$ cat config.mk
export PLATFORM = asap7
export DESIGN_NAME = button_press_classifier
export DESIGN_NICKNAME = d
export VERILOG_FILES = /design/src/rtl/button_press_classifier_pkg.sv /design/src/rtl/button_press_classifier_counter.sv /design/src/rtl/button_press_classifier.sv
export SDC_FILE = /design/constraint.sdc
export NUM_CORES = 1
export LEC_CHECK = 0
export BUFFER_PORTS_ARGS = -buffer_cell BUFx2_ASAP7_75t_R
export CAP_MARGIN = 20
export CORE_MARGIN = 1.5
export CORE_UTILIZATION = 35
export CORNER = TC
export DETAILED_ROUTE_END_ITERATION = 12
export SETUP_SLACK_MARGIN = 15.0
export SYNTH_ARGS = -nofsm -noshare
export SYNTH_HDL_FRONTEND = slang
export SYNTH_SLANG_ARGS = --single-unit
$ cat constraint.sdc
# times in ps, capacitances in fF
create_clock -name IPTCLK -period 340 [get_ports IPTCLK]
set_input_delay 0 -clock IPTCLK [delete_from_list [all_inputs] [get_ports IPTCLK]]
set_output_delay 0 -clock IPTCLK [all_outputs]
set_load 2 [all_outputs]
$ cat src/rtl/button_press_classifier_pkg.sv
// Shared definitions for the button press classifier: FSM state encoding and
// default timing parameters.
package button_press_classifier_pkg;

  typedef enum logic [1:0] {
    IDLE     = 2'd0,
    PRESSED  = 2'd1,
    LONGHELD = 2'd2
  } state_e;

  localparam int unsigned LONG_CYCLES_DEF   = 1000;
  localparam int unsigned REPEAT_CYCLES_DEF = 250;
  localparam int unsigned CNT_W_DEF         = 16;

endpackage

$ cat src/rtl/button_press_classifier_counter.sv
// Press duration counter: synchronous clear has priority over increment;
// at_tc_o flags that the current count equals the selected terminal count.
module press_cycle_counter
  import button_press_classifier_pkg::*;
#(
  parameter int unsigned CNT_W = CNT_W_DEF
) (
  input  logic             clk_i,
  input  logic             rst_i,
  input  logic             clr_i,
  input  logic             en_i,
  input  logic [CNT_W-1:0] tc_i,
  output logic             at_tc_o
);

  logic [CNT_W-1:0] cnt_q;
  logic [CNT_W-1:0] cnt_d;

  always_comb begin
    cnt_d = cnt_q;
    if (clr_i) begin
      cnt_d = '0;
    end else if (en_i) begin
      cnt_d = cnt_q + CNT_W'(1);
    end
  end

  always_ff @(posedge clk_i or posedge rst_i) begin
    if (rst_i) begin
      cnt_q <= '0;
    end else begin
      cnt_q <= cnt_d;
    end
  end

  assign at_tc_o = (cnt_q == tc_i);

endmodule

$ cat src/rtl/button_press_classifier.sv
// Classifies a debounced button level into short-press, long-press and
// auto-repeat pulses, plus a held level. All outputs are registered.
module button_press_classifier
  import button_press_classifier_pkg::*;
#(
  parameter int unsigned LONG_CYCLES   = LONG_CYCLES_DEF,
  parameter int unsigned REPEAT_CYCLES = REPEAT_CYCLES_DEF,
  parameter int unsigned CNT_W         = CNT_W_DEF
) (
  input  logic IPTCLK,
  input  logic IPTRST,
  input  logic IPTBTN,
  output logic OUTSHORT,
  output logic OUTLONG,
  output logic OUTREPEAT,
  output logic OUTHELD
);

  localparam longint unsigned CNT_MAX = (64'd1 << CNT_W) - 64'd1;
  localparam logic [CNT_W-1:0] LONG_TC   = CNT_W'(LONG_CYCLES - 1);
  localparam logic [CNT_W-1:0] REPEAT_TC = CNT_W'(REPEAT_CYCLES - 1);

  if (CNT_W < 1 || CNT_W > 32) begin : g_bad_cnt_w
    $error("CNT_W out of range");
  end
  if (LONG_CYCLES < 2 || longint'(LONG_CYCLES) > CNT_MAX) begin : g_bad_long
    $error("LONG_CYCLES out of range");
  end
  if (REPEAT_CYCLES < 1 || longint'(REPEAT_CYCLES) > CNT_MAX) begin : g_bad_repeat
    $error("REPEAT_CYCLES out of range");
  end

  state_e           state_q;
  state_e           state_d;
  logic             short_q;
  logic             long_q;
  logic             repeat_q;
  logic             held_q;
  logic             cnt_clr;
  logic             cnt_en;
  logic             at_tc;
  logic [CNT_W-1:0] tc_sel;

  // The counter always runs against the threshold of the current state, so
  // a single comparator serves both long-press and repeat boundaries.
  always_comb begin
    state_d = state_q;
    cnt_clr = 1'b0;
    cnt_en  = 1'b0;
    tc_sel  = (state_q == LONGHELD) ? REPEAT_TC : LONG_TC;
    unique case (state_q)
      IDLE: begin
        if (IPTBTN) begin
          state_d = PRESSED;
          cnt_en  = 1'b1;
        end
      end
      PRESSED: begin
        if (!IPTBTN) begin
          state_d = IDLE;
          cnt_clr = 1'b1;
        end else if (at_tc) begin
          state_d = LONGHELD;
          cnt_clr = 1'b1;
        end else begin
          cnt_en = 1'b1;
        end
      end
      LONGHELD: begin
        if (!IPTBTN) begin
          state_d = IDLE;
          cnt_clr = 1'b1;
        end else if (at_tc) begin
          cnt_clr = 1'b1;
        end else begin
          cnt_en = 1'b1;
        end
      end
      default: begin
        state_d = IDLE;
        cnt_clr = 1'b1;
      end
    endcase
  end

  press_cycle_counter #(
    .CNT_W(CNT_W)
  ) u_counter (
    .clk_i  (IPTCLK),
    .rst_i  (IPTRST),
    .clr_i  (cnt_clr),
    .en_i   (cnt_en),
    .tc_i   (tc_sel),
    .at_tc_o(at_tc)
  );

  always_ff @(posedge IPTCLK or posedge IPTRST) begin
    if (IPTRST) begin
      state_q  <= IDLE;
      short_q  <= 1'b0;
      long_q   <= 1'b0;
      repeat_q <= 1'b0;
      held_q   <= 1'b0;
    end else begin
      state_q  <= state_d;
      short_q  <= (state_q == PRESSED) && !IPTBTN;
      long_q   <= (state_q == PRESSED) && IPTBTN && at_tc;
      repeat_q <= (state_q == LONGHELD) && IPTBTN && at_tc;
      held_q   <= (state_d != IDLE);
    end
  end

  assign OUTSHORT  = short_q;
  assign OUTLONG   = long_q;
  assign OUTREPEAT = repeat_q;
  assign OUTHELD   = held_q;

endmodule

Word-level counts from Yosys, hierarchy flattened

Index checks and enable logic that the tools add are counted.

$add $sub $neg: 1
Reductions and logical operators: 10
Muxes and demuxes: 15
Eq/ne operators: 3

Operators with widths:

| operator                                            | count |
|---|---|
| 2-to-1 mux 16 bit                                   | 2 |
| adder 16 x 1 -> 16 bit, second input constant       | 1 |
| equality test 16 x 10 -> 1 bit                      | 1 |
| 2-to-1 mux 10 bit                                   | 1 |
| 2-to-1 mux 2 bit                                    | 4 |
| case mux 2 bit (3 select lines)                     | 1 |
| logical AND 1 bit                                   | 5 |
| 2-to-1 mux 1 bit                                    | 5 |
| case mux 1 bit (2 select lines)                     | 2 |
| nonzero test 2 bit                                  | 2 |
| equality test 2 x 1 -> 1 bit, second input constant | 1 |
| equality test 2 bit, second input constant          | 1 |
| zero test 2 bit                                     | 1 |
| OR reduction 2 bit                                  | 1 |
| zero test 1 bit                                     | 1 |

Register bits after elaboration: 22
Output and inout port bits: 4
Word-level logic and storage cells: 35

Longest topological paths before layout

Word-level depth: 8
Gate-level depth with buffers: 6

Hierarchy

A second synthesis with hierarchy kept.

Cells, all modules: 144
Area, all modules: 21.054 sq um

By module, submodules not included:

| module                  | cells each | area an instance (sq um) | seq. area each (sq um) | times used |
|---|---|---|---|---|
| press_cycle_counter     | 112        | 16.577                   | 6.065                  | 1 |
| button_press_classifier | 32         | 4.476                    | 2.274                  | 1 |

Worst setup path before layout

Ideal clock, no wire load.

Path kind: reg-to-reg
Start: register u_counter.cnt_q[1]
End: register u_counter.cnt_q[13]
Buffers on the path: 0
Data arrival time: 249.8 ps
Slack: 71.5 ps
Stages on the path, launching flop included: 6
Data required time: 321.3 ps
Library setup time: 18.7 ps
Cell sequence: DFFASRHQNx1 OR4x1 AO211x2 OR3x1 XOR2x2 AND2x2

Word-level cells in the longest chain between the ends: 5

RTL lines:

| element                                                        | line                                  | RTL |
|---|---|---|
| start, declared                                                | button_press_classifier_counter.sv:16 | `logic [CNT_W-1:0] cnt_q;` |
| start signal, assigned                                         | button_press_classifier_counter.sv:32 | `cnt_q <= cnt_d;` |
| branches (longest 5 deep; another with adder 16 x 1 -> 16 bit) | n/a                                   |  |

Parallel ways; which one is timed is not known. The select of a mux whose other input is x is not followed.
A chain may end at the register's enable or synchronous reset.

Final worst setup path

Same ends and word-level chain as after synthesis.

==> impl_metrics.ini <==
[outcome]
status = completed

[timing]
period_share = 0.8387
holdWs_ps = 11.26
worst_slew_pin_slew_ps = 187.4
setup_viol = 0
slew_headroom = 0.4143
final.min_clock_period_ps = 285.2
skew_ps = 3.971
finalHoldViolCount = 0
setup_ws_ps = 54.83
rsz0062_at_grt = false
slew_viol_final = 0
setup_tns_ps = 0
fmax_mhz = 3507

[cells_and_area]
final_area_sq_um = 20.37
drive_above_1_share = 0.3056
synthToLayoutAreaGrowth_pct = 18.99
most-common-layout-cells = 22 x DFFASRHQNx1, 22 x TIEHIx1, 14 x INVx1, 14 x BUFx2
final_nets = 149
antennaDiodeCount = 0

[placed_design]
io_buffers = 6
dp_hpwl_um = 184.3
gp_congestion = 0.4842
placed_area_sq_um = 19.79
dp_slack_ps = 61.95

[critical_path]
cp_max_fo = 10
cp-start-kind = flop
end_kind = flop
cp_cell_sequence = OR4x1 > AO211x2 > OR3x1 > XOR2x2 > AND2x2
arrival_ps = 318
required_ps = 373
crit_path_max_incr_delay_ps = 85
cp_slowest_cell = DFFASRHQNx1
critPathKind = flop to flop

[detailed_routing]
dr.pass1.iters = 3
drc = 0
drt_iter0_drc = 33
final_antenna_net_count = 0
finalWirelength_um = 254
vias_per_cell = 5.510
wire_per_inst_um = 1.309
vias = 1069

[die]
die-height_um = 9.993
start_util = 0.3640
rows = 25
die_area_sq_um = 99.86
ioPinCount = 7
core_area_sq_um = 47.02
die_w_um = 9.993

[logic_synthesis]
synth_top_area_share = 0.4872
synth_top_cell_by_area = DFFASRHQNx1
ys_warn_count = 1
synth_async_sr_flop_share = 1.000
synthTopCellsByArea = DFFASRHQNx1 49%, AND2x2 6.1%, AND3x1 6.1%
synth-seq-cells = 22
ys.flop_type = DFFASRHQNx1
synth_cells = 110
synthDistinctLibCells = 27
syn_avg_cell_area_sq_um = 0.1556
mappedNetlistArea_sq_um = 17.12
synth-seq-area-share = 0.4872

[clocking]
htreeDepth = 1
cts_setup_buffers = 0
cts_resized = 0
tritoncts = done
clock-sinks = 22
root_buffer = BUFx2
clk_pin_slew_ps = 36
clock_latency_ps = 47
clockBufferDepth = 2
cts_buffers = 3

[min_path]
hp-class = input port to async pin

[power_and_ir_drop]
ir_drop_mv = 1.531
power_uw = 123.9
power_density_mw_per_mm2 = 6081
leakagePower_nw = 13.41

[global_route]
grt_usage = 0.03281
use_m4 = 0.01102
first_global_vias = 992
grt_pass1_wl_um = 426
grt_busiest_layer = M2
grt_util_m3 = 0.06409
grt_max_degree = 23
gr-total-overflow = 0
grt_util_m2 = 0.07401

[flow_run]
drv_cap = 0
==> where the power goes <==
group	total [mW]	switching, mW	leakage, nW	internal, mW
Sequential	0.0636	0.00834	3.26	0.0552
Clock	0.0317	0.0224	0.205	0.00927
Combinational	0.0286	0.0133	9.94	0.0153
Total	0.124	0.0440	13.4	0.0798
==> registers in the layout (all words and copies together) (netlist names) <==
signal	cells
u_counter.cnt_q	16
state_q	2
OUTHELD	1
OUTLONG	1
OUTREPEAT	1
OUTSHORT	1
==> kinds of logic (layout without fill, tap and decap cells) <==
kind of cell,after synthesis,after routing,synth area share
AO/OA/AOI/OAI,18,18,0.1397
XOR/XNOR,9,9,0.08518
buffers and inverters,15,28,0.04429
flip-flops,22,22,0.4872
other,1,22,0.002555
AND/OR/NAND/NOR,45,45,0.2411
==> cells in the mapped netlist, drive strengths merged (2+ instances only) <==
cell type  instances
OA21               3
OR4                2
AO211              2
AND2              13
OAI21              7
AO21               2
AND3              13
DFFASRHQN         22
AND4               2
INV               14
OR3               10
XOR2               6
XNOR2              3
==> worst paths after layout <==
kind                                                 from                         endpoint  slack (ps)  depth (start not counted)
setup reg to reg           u_counter.cnt_q[1]$_DFFE_PP0P_  u_counter.cnt_q[13]$_DFFE_PP0P_          55                          5
max in group asynchronous                          IPTRST   u_counter.cnt_q[3]$_DFFE_PP0P_         295                          3
hold reg to reg            u_counter.cnt_q[3]$_DFFE_PP0P_   u_counter.cnt_q[4]$_DFFE_PP0P_          72                          2
hold / removal                                     IPTRST                OUTLONG$_DFF_PP0_          11                          3
setup / recovery           u_counter.cnt_q[1]$_DFFE_PP0P_  u_counter.cnt_q[13]$_DFFE_PP0P_          55                          5
min in group IPTCLK                                IPTBTN               OUTSHORT$_DFF_PP0_          16                          5
==> per-layer routing <==
| metal | wire length, um | vias to the layer above |
|---|---|---|
| M7 | 0 | - |
| M6 | 0 | 0 |
| M3 | 121 | 34 |
| M1 | - | 418 |
| M5 | 5 | 0 |
| M4 | 15 | 6 |
| M2 | 111 | 611 |
==> cell type report <==
type | instances | area [sq um]
clock buffers | 3 | 0.2187
fillers | 248 | 26.65
inverters | 14 | 0.6124
multi-input cells | 72 | 7.975
flip-flops and latches | 22 | 8.340
well taps | 50 | 1.458
tie cells | 22 | 0.9623
repair buffers | 11 | 0.8019
==> worst max-delay path, delay by kind of cell (launching register included) <==
family	cells	cell delay [ps]
flops	1	85
xor+xnor	1	37
simple gates	3	107
compound gates	1	40
==> what timing repair did <==
item	in CTS	in global routing
hold buffers	5	0
hold endpoints to repair	28	0
setup endpoints to repair	0	0
==> through the flow <==
step / instances / utilization
2_1_floorplan: 131 / -
3_3_place_gp: 186 / 0.4208
3_5_place_dp: 186 / 0.4208
4_1_cts: 194 / 0.4332
5_1_grt: 194 / 0.4332
6_report: 194 / 0.4332
No activity file was read; power rests on OpenSTA's default activity.
